--- config.mk ---
export PLATFORM = ihp-sg13g2
export DESIGN_NAME = rx_frame_packer
export DESIGN_NICKNAME = d
export VERILOG_FILES = /design/src/rtl/rx_frame_packer.sv
export SDC_FILE = /design/constraint.sdc
export NUM_CORES = 1
export LEC_CHECK = 0
export BUFFER_PORTS_ARGS = -buffer_cell sg13g2_buf_2
export CAP_MARGIN = 20
export CORE_ASPECT_RATIO = 1.25
export CORE_MARGIN = 20
export CORE_UTILIZATION = 50
export CTS_CLUSTER_DIAMETER = 80
export DETAILED_ROUTE_END_ITERATION = 8
export HOLD_SLACK_MARGIN = 0.05
export PLACE_DENSITY = 0.7
export SETUP_SLACK_MARGIN = 0.3
export SLEW_MARGIN = 20
export SYNTH_ARGS = -nofsm -noshare
export SYNTH_HDL_FRONTEND = slang
export SYNTH_SLANG_ARGS = --single-unit
--- constraint.sdc ---
create_clock -name clk -period 6.3 [get_ports clk]
set_input_delay 0.63 -clock clk [delete_from_list [all_inputs] [get_ports clk]]
set_output_delay 0.63 -clock clk [all_outputs]
set_load 0.1 [all_outputs]
--- src/rtl/rx_frame_packer.sv ---
// rx_frame_packer: packs Si4463 RX frames into 16-bit SRAM FIFO words.
// Words pass through a small tagged queue drained by a req/hint writer.
module rx_frame_packer #(
  parameter int SRAM_DEPTH = 131072,
  parameter int QDEPTH = 4
) (
  input  logic        clk,
  input  logic        reset,
  input  logic        rx_start,
  input  logic [7:0]  rx_byte,
  input  logic        rx_byte_valid,
  input  logic        rx_abort,
  output logic        SRAM_write,
  output logic [15:0] Data_to_sram,
  input  logic        SRAM_hint,
  input  logic        SRAM_full,
  input  logic [17:0] SRAM_count,
  output logic        Pkt_Received_int,
  output logic [7:0]  drop_count,
  output logic        overrun,
  output logic        busy
);
  localparam int AW = $clog2(QDEPTH);
  localparam int CW = $clog2(QDEPTH + 1);
  localparam logic [CW-1:0] QFULL = CW'(QDEPTH);
  localparam logic [19:0] DEPTH = 20'(SRAM_DEPTH);
  localparam logic [15:0] SYNC = 16'h2DD4;

  typedef enum logic [1:0] {IDLE, LEN, DATA, DISCARD} fstate_t;
  typedef enum logic {W_IDLE, W_REQ} wstate_t;
  typedef struct packed {
    logic        last;
    logic [15:0] word;
  } entry_t;

  fstate_t fstate, fstate_nx;
  wstate_t wstate, wstate_nx;

  entry_t        queue [QDEPTH];
  logic [AW-1:0] wptr, rptr;
  logic [CW-1:0] count;

  logic [7:0] remain, remain_nx;
  logic [7:0] hi, hi_nx;
  logic       half, half_nx;

  entry_t      enq_entry;
  logic        enq_req, enq, spill, full;
  logic        pop, load, drop;
  logic [19:0] need;

  assign full  = (count == QFULL);
  assign enq   = enq_req && !full;
  assign spill = enq_req && full;

  // words this frame needs: sync, {L,b0}, then one per remaining byte pair
  assign need = 20'(SRAM_count) + 20'(count) + 20'd2 + 20'(rx_byte[7:1]);

  always_comb begin
    fstate_nx = fstate;
    remain_nx = remain;
    hi_nx     = hi;
    half_nx   = half;
    enq_req   = 1'b0;
    enq_entry = '0;
    drop      = 1'b0;
    if (rx_start || rx_abort) begin
      drop      = (fstate != IDLE);
      fstate_nx = rx_start ? LEN : IDLE;
    end else begin
      unique case (fstate)
        IDLE: fstate_nx = IDLE;
        LEN: begin
          if (rx_byte_valid) begin
            remain_nx = rx_byte;
            if (rx_byte == 8'd0 || need > DEPTH) begin
              drop      = 1'b1;
              fstate_nx = DISCARD;
            end else begin
              enq_req   = 1'b1;
              enq_entry = {1'b0, SYNC};
              hi_nx     = rx_byte;
              half_nx   = 1'b1;
              fstate_nx = DATA;
            end
          end
        end
        DATA: begin
          if (rx_byte_valid) begin
            remain_nx = remain - 8'd1;
            if (half) begin
              enq_req   = 1'b1;
              enq_entry = {remain == 8'd1, hi, rx_byte};
              half_nx   = 1'b0;
            end else begin
              hi_nx   = rx_byte;
              half_nx = 1'b1;
              if (remain == 8'd1) begin
                enq_req   = 1'b1;
                enq_entry = {1'b1, rx_byte, 8'h00};
              end
            end
            if (remain == 8'd1) fstate_nx = IDLE;
          end
        end
        DISCARD: begin
          if (remain == 8'd0) begin
            fstate_nx = IDLE;
          end else if (rx_byte_valid) begin
            remain_nx = remain - 8'd1;
            if (remain == 8'd1) fstate_nx = IDLE;
          end
        end
      endcase
      // a word that cannot be queued kills the rest of the frame
      if (spill) begin
        drop      = 1'b1;
        fstate_nx = DISCARD;
      end
    end
  end

  always_comb begin
    wstate_nx = wstate;
    load      = 1'b0;
    pop       = 1'b0;
    unique case (wstate)
      W_IDLE: begin
        if (count != '0 && !SRAM_full) begin
          load      = 1'b1;
          wstate_nx = W_REQ;
        end
      end
      W_REQ: begin
        if (SRAM_hint) begin
          pop       = 1'b1;
          wstate_nx = W_IDLE;
        end
      end
    endcase
  end

  assign SRAM_write       = (wstate == W_REQ);
  assign Pkt_Received_int = pop && !reset && queue[rptr].last;
  assign busy             = (fstate != IDLE) || (count != '0);

  always_ff @(posedge clk) begin
    if (enq) queue[wptr] <= enq_entry;
  end

  always_ff @(posedge clk) begin
    if (reset) begin
      fstate       <= IDLE;
      wstate       <= W_IDLE;
      wptr         <= '0;
      rptr         <= '0;
      count        <= '0;
      remain       <= '0;
      hi           <= '0;
      half         <= 1'b0;
      Data_to_sram <= '0;
      drop_count   <= '0;
      overrun      <= 1'b0;
    end else begin
      fstate <= fstate_nx;
      wstate <= wstate_nx;
      remain <= remain_nx;
      hi     <= hi_nx;
      half   <= half_nx;
      if (enq) wptr <= wptr + 1'b1;
      if (pop) rptr <= rptr + 1'b1;
      count <= count + CW'(enq) - CW'(pop);
      if (load) Data_to_sram <= queue[rptr].word;
      if (drop && drop_count != 8'hFF) drop_count <= drop_count + 8'd1;
      if (spill) overrun <= 1'b1;
    end
  end

endmodule

==> results of run 1 <==
## kinds of logic (layout without fill, tap and decap cells)
group	Yosys count	count (layout)	synth area share (%)
AND/OR/NAND/NOR	287	287	19.8
AO/OA/AOI/OAI	148	148	11.2
flip-flops	122	122	45.0
multiplexers	96	96	15.5
buffers and inverters	87	183	6.40
XOR/XNOR	19	19	2.07
other	1	122	0.0546
## critical path: cells and delay by family (launching register included)
family,cells,cell delay [ns]
muxes,1,0.21
and+or+nand+nor,4,1.03
AOI/OAI and AO/OA,3,0.68
buffers and inverters,3,0.71
DFF,1,0.25
xor gates and xnor gates,2,0.41
## layout by cell type (no fill, tap or decap), types with 17 or more instances in the layout
| cell | count |
|---|---|
| buf_2 | 60 |
| and2_1 | 26 |
| a22oi_1 | 22 |
| a21oi_1 | 55 |
| inv_1 | 21 |
| nor2_1 | 49 |
| buf_8 | 33 |
| nor2b_1 | 17 |
| dfrbpq_1 | 122 |
| tiehi | 122 |
| nand3_1 | 26 |
| nand2_1 | 71 |
| nand4_1 | 21 |
| mux2_1 | 80 |
| buf_1 | 53 |
| o21ai_1 | 46 |
## how the worst max path moves through the flow
stage,startpoint,slack (ns),depth (start not counted),to
floorplan,reset,3.51,3,Pkt_Received_int
global placement,SRAM_count[1],2.71,13,queue[3][13]
detailed placement,rx_byte[2],2.61,14,queue[3][13]
CTS,count[2],2.90,13,queue[3][12]
global route,count[2],2.56,13,queue[3][9]
finish,count[2],2.89,13,queue[3][16]
## power breakdown
part | switching, W | internal (W)
Clock | 0.000299 | 0.000754
Combinational | 0.0000770 | 0.0000415
Sequential | 0.00000318 | 0.00106
## cell usage after synthesis, drive strengths merged
cell,number,area share [%]
dfrbpq,122,45
mux2,80,11
buf,72,5.8
nand2,71,3.9
a21oi,55,3.8
nor2,49,2.7
o21ai,46,3.1
and2,26,1.8
nand3,26,1.8
a22oi,22,1.8
nand4,21,1.7
nor2b,17,1.2
and3,16,1.5
mux4,16,4.6
inv,15,0.61
a21o,14,1.3
or2,13,0.89
nor3,12,0.93
xnor2,12,1.3
a221oi,11,1.2
nor4,10,1.1
nand2b,9,0.61
or4,7,0.76
xor2,7,0.76
or3,6,0.57
and4,4,0.44
tiehi,1,0.055
## layout make-up
type | instances | share of cell area (%)
Clock inverter | 6 | 0.206
Sequential cell | 122 | 37.7
Multi-Input combinational cell | 550 | 40.7
Inverter | 15 | 0.515
Timing Repair Buffer | 113 | 5.85
Tie cell | 122 | 5.58
Clock buffer | 49 | 9.48
## registers in the layout, indices dropped and copies added, names as in the netlist, named ones only
name / cells
Data_to_sram: 16
SRAM_write: 1
count: 3
drop_count: 8
fstate: 2
half: 1
hi: 8
overrun: 1
queue: 68
remain: 8
rptr: 2
wptr: 2
## metrics by stage
step	hold WS, ns	setup slack (ns)
6_report	0.294	2.89
5_1_grt	0.313	2.56
4_1_cts	0.298	2.90
3_5_place_dp	0.292	2.61
3_3_place_gp	0.281	2.71
2_1_floorplan	0.278	3.51
## per-layer routing
metal	vias to the layer above	wire length, um
Metal5	-	0
Metal4	0	754
Metal3	152	10400
Metal2	2707	14600
Metal1	3126	-
==> flow_metrics.py, run 1 <==
metrics = {
    "clock_network": {
        "post_cts_resize_count": 0,
        "path_clk_slew_ns": 0.02,
        "clkSinkCount": 122,
        "cts-root-buf": "buf_8",
        "h-tree-depth": 5,
        "tritoncts": "built",
        "cts_hold_buffers": 0,
        "cts_buffer_depth": 3,
        "postCtsSetupBuffers": 0,
        "cts_buffers": 49,
        "clock_latency_ns": 0.37,
    },
    "critical_path": {
        "cp.required_ns": 6.54,
        "critical_path_class": "flip-flop to flip-flop",
        "slowest_delay_ns": 0.32,
        "ff2ff_path_depth": 13,
        "worstPathCellList": "buf_1, xor2_1, xnor2_1, a21oi_1, a221oi_1, nand3_1, a221oi_1, or4_1, nand4_1, nor3_2, buf_1, buf_1, mux2_1",
        "r2r_setup_slack_ns": 2.89,
        "r2r-start": "count[2]",
        "worstPathArrival_ns": 3.65,
        "r2r_end": "queue[3][16]",
        "startpoint_type": "flip-flop",
        "cp-end-kind": "flip-flop",
        "path_max_fanout": 8,
        "worst_path_most_repeated_cell": "buf_1",
        "cp_slowest_cell": "nor3_2",
    },
    "sta": {
        "finalSetupTns_ns": 0,
        "drv_fanout": 1,
        "tightest_slew_ns": 0.550,
        "fmax_mhz": 293,
        "period_needed_ns": 3.41,
        "min_period_over_period_pct": 54.1,
        "timing_hold_violations_final": 0,
        "grt_setup_unrepaired": "false",
        "timing.slew.headroom_pct": 78.1,
        "maxSlewViolCount": 0,
        "fin_skew_ns": 0.00913,
        "setup_viol": 0,
    },
    "global_routing": {
        "grt_first_pass_wirelength_um": 40600,
        "grt_use_metal2_pct": 23.0,
        "grt-ovfl-total": 0,
        "antenna_found_initial": 0,
        "first_global_vias": 6111,
        "grt.total_usage_pct": 8.55,
        "grt_max_degree": 17,
        "top_usage_layer": "Metal2",
        "metal3_usage_pct": 12.3,
        "metal4_usage_pct": 0.219,
    },
    "finish": {
        "area_growth_pct": 19.4,
        "finish.utilization_pct": 61.4,
        "multi_input_area_um2": 6460,
        "finalNonFillerCells": 977,
        "fin_nets": 1006,
        "seq_area_um2": 5980,
        "stdcell_area_um2": 15900,
        "diodes": 0,
        "fill_cells": 1310,
        "layout-drive-gt1-share_pct": 11.8,
    },
    "power_and_ir_drop": {
        "vdd_drop_max_mv": 5.68,
        "power_w": 0.00223,
        "p_leak_nw": 723,
        "p_per_area_nw_per_um2": 141,
    },
    "route": {
        "vias_per_cell": 6.13,
        "first_pass_iters": 5,
        "wl_per_cell_um": 26.3,
        "wirelength_um": 25700,
        "drc": 0,
        "antenna_left": 0,
        "num_vias": 5985,
        "drtIter0Drc": 403,
    },
    "logic_synthesis": {
        "synth-warning-count": 1,
        "netlist_area_um2": 13300,
        "synth_cell_types": 34,
        "syn_inst": 760,
        "synth-seq-cells": 122,
        "synth_area_per_cell_um2": 17.5,
        "seq_area_frac_synth_pct": 45.0,
    },
    "floorplan": {
        "core_um2": 25800,
        "dieHeight_um": 222,
        "row_count": 47,
        "ios": 61,
        "dieArea_um2": 41300,
        "die_width_um": 186,
        "start_util_pct": 51.5,
        "well_tap_count": 0,
    },
    "placed_design": {
        "portBuffers": 60,
        "dpl_cell_area_um2": 14300,
        "routabilityCongestion": 0.482,
        "post-dp-hpwl_um": 19900,
        "place_inst": 922,
    },
    "min_path": {
        "hp-start": "Data_to_sram[2]",
        "hold_path_end": "Data_to_sram[2]",
        "holdPathStages": 2,
        "hold_path.class": "flip-flop to flip-flop",
    },
    "flow_run": {
        "drv_cap": 0,
    },
    "run_status": {
        "status": "finished, violations left",
        "violations": "max-fanout violations",
    },
}
(Power assumes the default switching activity.)
==> inputs of run 2 (changes only) <==
--- a/config.mk
+++ b/config.mk
@@ -13,7 +13,7 @@
 export CTS_CLUSTER_DIAMETER = 80
 export DETAILED_ROUTE_END_ITERATION = 8
 export HOLD_SLACK_MARGIN = 0.05
-export PLACE_DENSITY = 0.7
+export PLACE_DENSITY = 0.73
 export SETUP_SLACK_MARGIN = 0.3
 export SLEW_MARGIN = 20
 export SYNTH_ARGS = -nofsm -noshare
==> constraint.sdc (replaced) <==
create_clock -name clk -period 2.9 [get_ports clk]
set_input_delay 0.29 -clock clk [delete_from_list [all_inputs] [get_ports clk]]
set_output_delay 0.29 -clock clk [all_outputs]
set_load 0.1 [all_outputs]
==> flow_metrics.py, run 2 (synthesis results as in run 1) <==
metrics = {
    "finish": {
        "finish.utilization_pct": 62.0,
        "stdcell_area_um2": 16000,
        "fill_cells": 1336,
        "fin_nets": 1024,
        "seq_area_um2": 5980,
        "multi_input_area_um2": 6460,
        "layout.cells.most_common": "tiehi",
        "finalNonFillerCells": 995,
        "largest_register_ffs": 68,
        "final_cell_mix": "tiehi (122), dfrbpq_1 (121), mux2_1 (80)",
        "reg_top3": "queue: 68 flops, Data_to_sram: 16 flops",
        "area_growth_pct": 20.6,
        "diodes": 0,
        "regMostFlops": "queue",
        "layout-drive-gt1-share_pct": 12.8,
    },
    "route": {
        "wl_per_cell_um": 26.0,
        "antenna_left": 0,
        "drc": 0,
        "first_pass_iters": 4,
        "drtIter0Drc": 363,
        "num_vias": 6096,
        "wirelength_um": 25900,
        "vias_per_cell": 6.13,
    },
    "sta": {
        "maxSlewViolCount": 0,
        "fmax_mhz": 413,
        "period_needed_ns": 2.42,
        "finalSetupTns_ns": 0,
        "setup_viol": 0,
        "tightest_slew_ns": 0.429,
        "fin_skew_ns": 0.0116,
        "timing.slew.headroom_pct": 82.9,
        "min_period_over_period_pct": 83.5,
        "grt_setup_unrepaired": "false",
        "drv_fanout": 1,
        "timing_hold_violations_final": 0,
    },
    "power_and_ir_drop": {
        "vdd_drop_max_mv": 2.68,
        "p_leak_nw": 705,
        "p_per_area_nw_per_um2": 303,
        "power_w": 0.00486,
    },
    "critical_path": {
        "cp_top_family": "compound AO/OA/AOI/OAI gates",
        "startpoint_type": "flip-flop",
        "ff2ff_path_depth": 11,
        "worst_path_most_repeated_cell": "o21ai_1",
        "slowest_delay_ns": 0.30,
        "critPathLaunch": "count[0]",
        "cp-end-kind": "flip-flop",
        "r2r_end": "queue[3][8]",
        "worstPathArrival_ns": 2.67,
        "worstPathCellList": "a21o_1, a22oi_1, nor4_2, o21ai_1, a221oi_1, nor2_1, nor4_1, or3_1, buf_1, o21ai_1, mux2_1",
        "r2r-start": "count[0]",
        "crit_end": "queue[3][8]",
        "critical_path_class": "flip-flop to flip-flop",
        "crit_cells": 11,
        "r2r_setup_slack_ns": 0.48,
        "cp.required_ns": 3.15,
        "path_max_fanout": 8,
        "critPathBufInv": 1,
        "cp_slowest_cell": "a221oi_1",
    },
    "run_status": {
        "status": "finished, violations left",
        "violations": "max-fanout violations",
    },
    "flow_run": {
        "drv_cap": 0,
    },
    "floorplan": {
        "core_um2": 25800,
        "dieHeight_um": 222,
        "well_tap_count": 0,
        "row_count": 47,
        "dieArea_um2": 41300,
        "die_width_um": 186,
        "start_util_pct": 51.5,
        "ios": 61,
    },
    "global_routing": {
        "grt_max_degree": 17,
        "grt-ovfl-total": 0,
        "antenna_found_initial": 0,
        "grt_first_pass_wirelength_um": 40200,
        "grt.total_usage_pct": 8.55,
        "first_global_vias": 6063,
    },
    "min_path": {
        "holdPathStages": 2,
        "hold_path.class": "primary input to flip-flop",
    },
    "placed_design": {
        "post-dp-hpwl_um": 19700,
        "dpl_cell_area_um2": 14400,
        "portBuffers": 60,
        "place_inst": 930,
        "routabilityCongestion": 0.475,
    },
    "clock_network": {
        "cts-root-buf": "buf_8",
        "path_clk_slew_ns": 0.02,
        "clock_latency_ns": 0.37,
        "cts_buffer_depth": 3,
        "tritoncts": "built",
        "cts_buffers": 49,
        "clkSinkCount": 122,
        "h-tree-depth": 5,
    },
}
-- run 2: cell types whose count changed in the layout (fill, tap and decap cells not counted), sizes merged --
cell,delta
buf,+18
-- run 2: area by class of cell --
cell class / instances / area share [%]
tie cells: 122 / 5.52
clock buffers: 49 / 9.39
repair buffers: 131 / 6.76
multi-input cells: 550 / 40.3
flip-flops and latches: 122 / 37.3
inverters: 15 / 0.509
clock inverters: 6 / 0.204
-- run 2: worst min path at each step --
stage,slack [ns],end,start
2_1_floorplan,0.28,hi[0],hi[0]
3_3_place_gp,0.28,overrun,overrun
3_5_place_dp,0.29,overrun,overrun
4_1_cts,0.09,fstate[0],rx_abort
5_1_grt,0.07,fstate[0],rx_abort
6_report,0.09,fstate[0],rx_abort
-- run 2: metrics by stage --
step                      hold WS [ns]  setup WS (ns)
final                           0.0944          0.477
after floorplan                  0.278          0.452
after global routing            0.0699          0.313
after CTS                       0.0859          0.319
after detailed placement         0.285          0.129
after global placement           0.282          0.181
-- run 2: repair_timing --
| item | CTS | global route |
|---|---|---|
| gates cloned | 0 | 0 |
| pin swaps | 1 | 8 |
| resized for setup | 1 | 3 |
| endpoints found under the setup margin | 44 | 82 |
| hold buffers | 0 | 0 |
| setup buffers | 1 | 9 |
-- run 2: metal layers --
| layer | GRT usage (%) | wire length, um | up-vias | share of wire, % |
|---|---|---|---|---|
| Metal3 | 12.4 | 10400 | 163 | 40 |
| Metal5 | 0 | 0 | - | 0 |
| Metal1 | - | - | 3161 | - |
| Metal4 | 0.0766 | 950 | 0 | 3.7 |
| Metal2 | 23.0 | 14500 | 2772 | 56 |
-- run 2: where the power goes --
part | internal [W] | switching (W)
Sequential | 0.00229 | 0.00000796
Combinational | 0.0000942 | 0.000172
Clock | 0.00164 | 0.000656
Total | 0.00403 | 0.000836
==> inputs of run 3 (changes only) <==
--- a/config.mk
+++ b/config.mk
@@ -13,7 +13,7 @@
 export CTS_CLUSTER_DIAMETER = 80
 export DETAILED_ROUTE_END_ITERATION = 8
 export HOLD_SLACK_MARGIN = 0.05
-export PLACE_DENSITY = 0.73
+export PLACE_DENSITY = 0.7
 export SETUP_SLACK_MARGIN = 0.3
 export SLEW_MARGIN = 20
 export SYNTH_ARGS = -nofsm -noshare
==> constraint.sdc (replaced) <==
create_clock -name clk -period 2.5 [get_ports clk]
set_input_delay 0.25 -clock clk [delete_from_list [all_inputs] [get_ports clk]]
set_output_delay 0.25 -clock clk [all_outputs]
set_load 0.1 [all_outputs]
==> flow_metrics.py, run 3 (synthesis results as in run 1) <==
metrics = {
    "finish": {
        "layout.cells.most_common": "buf_1",
        "largest_register_ffs": 68,
        "reg_top3": "queue: 68 flops, Data_to_sram: 16 flops",
        "seq_area_um2": 5980,
        "fin_nets": 1141,
        "area_growth_pct": 32.0,
        "stdcell_area_um2": 17500,
        "diodes": 0,
        "multi_input_area_um2": 6540,
        "layout-drive-gt1-share_pct": 16.9,
        "regMostFlops": "queue",
        "final_cell_mix": "buf_1 (131), tiehi (122), dfrbpq_1 (120)",
        "fill_cells": 1212,
    },
    "placed_design": {
        "post-dp-hpwl_um": 20300,
        "place_ws_ns": -0.253,
        "dpl_cell_area_um2": 15100,
        "portBuffers": 60,
        "routabilityCongestion": 0.476,
    },
    "sta": {
        "maxSlewViolCount": 0,
        "grt_setup_unrepaired": "true",
        "min_period_over_period_pct": 95.5,
        "timing_hold_violations_final": 0,
        "period_needed_ns": 2.39,
        "tightest_slew_ns": 0.549,
        "drv_fanout": 1,
        "timing.slew.headroom_pct": 78.1,
        "fmax_mhz": 419,
        "fin_skew_ns": 0.0110,
        "setup_ws_ns": 0.114,
        "whs_ns": 0.107,
        "setup_viol": 0,
    },
    "power_and_ir_drop": {
        "internal_power_w": 0.00472,
        "power_w": 0.00570,
        "p_per_area_nw_per_um2": 325,
        "seqPwrFrac_pct": 46.9,
        "p_leak_nw": 645,
        "p_comb_share_pct": 6.6,
        "vdd_drop_max_mv": 4.44,
        "p_sw_w": 0.000978,
        "switching_share_pct": 17.2,
        "p_clk_share_pct": 46.5,
    },
    "clock_network": {
        "clkSinkCount": 122,
        "cts_buffer_depth": 3,
        "h-tree-depth": 5,
        "path_clk_slew_ns": 0.02,
        "cts_buffers": 49,
        "clock_latency_ns": 0.36,
        "cts-root-buf": "buf_8",
        "tritoncts": "built",
    },
    "critical_path": {
        "ff2ff_path_depth": 16,
        "worstPathCellList": "xor2_1, buf_1, xnor2_1, buf_1, a21oi_1, a221oi_1, nand3_1, a221oi_1, or4_1, buf_8, nand4_1, buf_2, nor3_2, buf_2, buf_8, mux2_1",
        "cp_top_family": "buffers and inverters",
        "cp.required_ns": 2.74,
        "r2r_end": "queue[3][1]",
        "r2r_setup_slack_ns": 0.11,
        "critPathBufInv": 6,
        "path_max_fanout": 6,
        "r2r-start": "count[2]",
        "critical_path_class": "flip-flop to flip-flop",
        "cp-end-kind": "flip-flop",
        "slowest_delay_ns": 0.22,
        "worstPathArrival_ns": 2.62,
        "startpoint_type": "flip-flop",
        "cp_slowest_cell": "a221oi_1",
    },
    "flow_run": {
        "drv_cap": 0,
    },
    "floorplan": {
        "core_um2": 25800,
        "dieArea_um2": 41300,
        "dieHeight_um": 222,
        "well_tap_count": 0,
        "ios": 61,
        "row_count": 47,
        "die_width_um": 186,
        "start_util_pct": 51.5,
    },
    "min_path": {
        "hp-start": "rx_start",
        "hold_path.class": "primary input to flip-flop",
        "hold_path_end": "fstate[0]",
        "holdPathStages": 3,
    },
    "route": {
        "first_pass_iters": 5,
        "vias_per_cell": 5.82,
        "drtIter0Drc": 401,
        "wl_per_cell_um": 24.3,
        "num_vias": 6474,
        "wirelength_um": 27000,
        "drc": 0,
        "antenna_left": 0,
    },
    "global_routing": {
        "antenna_found_initial": 0,
        "grt-ovfl-total": 0,
        "grt.total_usage_pct": 8.80,
        "first_global_vias": 6454,
        "grt_max_degree": 17,
        "grt_first_pass_wirelength_um": 42100,
    },
    "run_status": {
        "status": "finished, violations left",
        "violations": "max-fanout violations",
    },
}
==> run 3: what timing repair did <==
item | CTS | global route
pin swaps | 22 | 23
setup buffers | 29 | 19
hold buffers | 0 | 1
endpoints found under the hold margin | 0 | 1
gates resized for setup | 26 | 41
setup endpoints to repair | 85 | 92
==> run 3: area by class of cell <==
cell class | instances | share of cell area (%)
Sequential cell | 122 | 34.1
Clock buffer | 49 | 8.57
Clock inverter | 6 | 0.186
Inverter | 15 | 0.465
Tie cell | 122 | 5.05
Multi-Input combinational cell | 550 | 37.3
Timing Repair Buffer | 248 | 14.4
==> run 3: stage by stage <==
step / TNS, ns / std cells / utilization [%]
2_1_floorplan: 0 / 881 / -
3_3_place_gp: -5.79 / 1008 / 58.5
3_5_place_dp: -8.02 / 1008 / 58.5
4_1_cts: 0 / 1092 / 66.0
5_1_grt: -0.791 / 1112 / 67.9
6_report: 0 / 1112 / 67.9
==> run 3: worst max path at each step <==
stage / startpoint / to / slack (ns) / cells after the start
after global routing: count[2] / queue[3][13] / -0.06 / 16
after global placement: count[2] / queue[0][11] / -0.19 / 12
after detailed placement: SRAM_count[1] / queue[0][11] / -0.25 / 13
after floorplan: rx_byte[2] / queue[2][16] / 0.17 / 16
after CTS: count[2] / queue[3][13] / 0.24 / 17
final: count[2] / queue[3][1] / 0.11 / 16
==> run 3: power by group through the flow <==
| stage | Clock [W] | Combinational (W) | Sequential, W |
|---|---|---|---|
| after floorplan | 0 | 0.000226 | 0.00269 |
| after global placement | 0 | 0.000333 | 0.00269 |
| after detailed placement | 0 | 0.000337 | 0.00269 |
| after CTS | 0.00267 | 0.000356 | 0.00267 |
| after global routing | 0.00276 | 0.000411 | 0.00267 |
| final | 0.00265 | 0.000376 | 0.00267 |
==> run 3: worst min-delay path, delay by kind of cell <==
kind / cells / cell delay, ns
compound gates: 1 / 0.07
buf+inv: 2 / 0.11
==> run 3: per-layer routing <==
layer | part of all wire (%) | GRT usage, % | routed length [um]
Metal5 | 0 | 0 | 0
Metal4 | 3.7 | 0.317 | 992
Metal3 | 40 | 12.4 | 10800
Metal2 | 57 | 23.8 | 15300
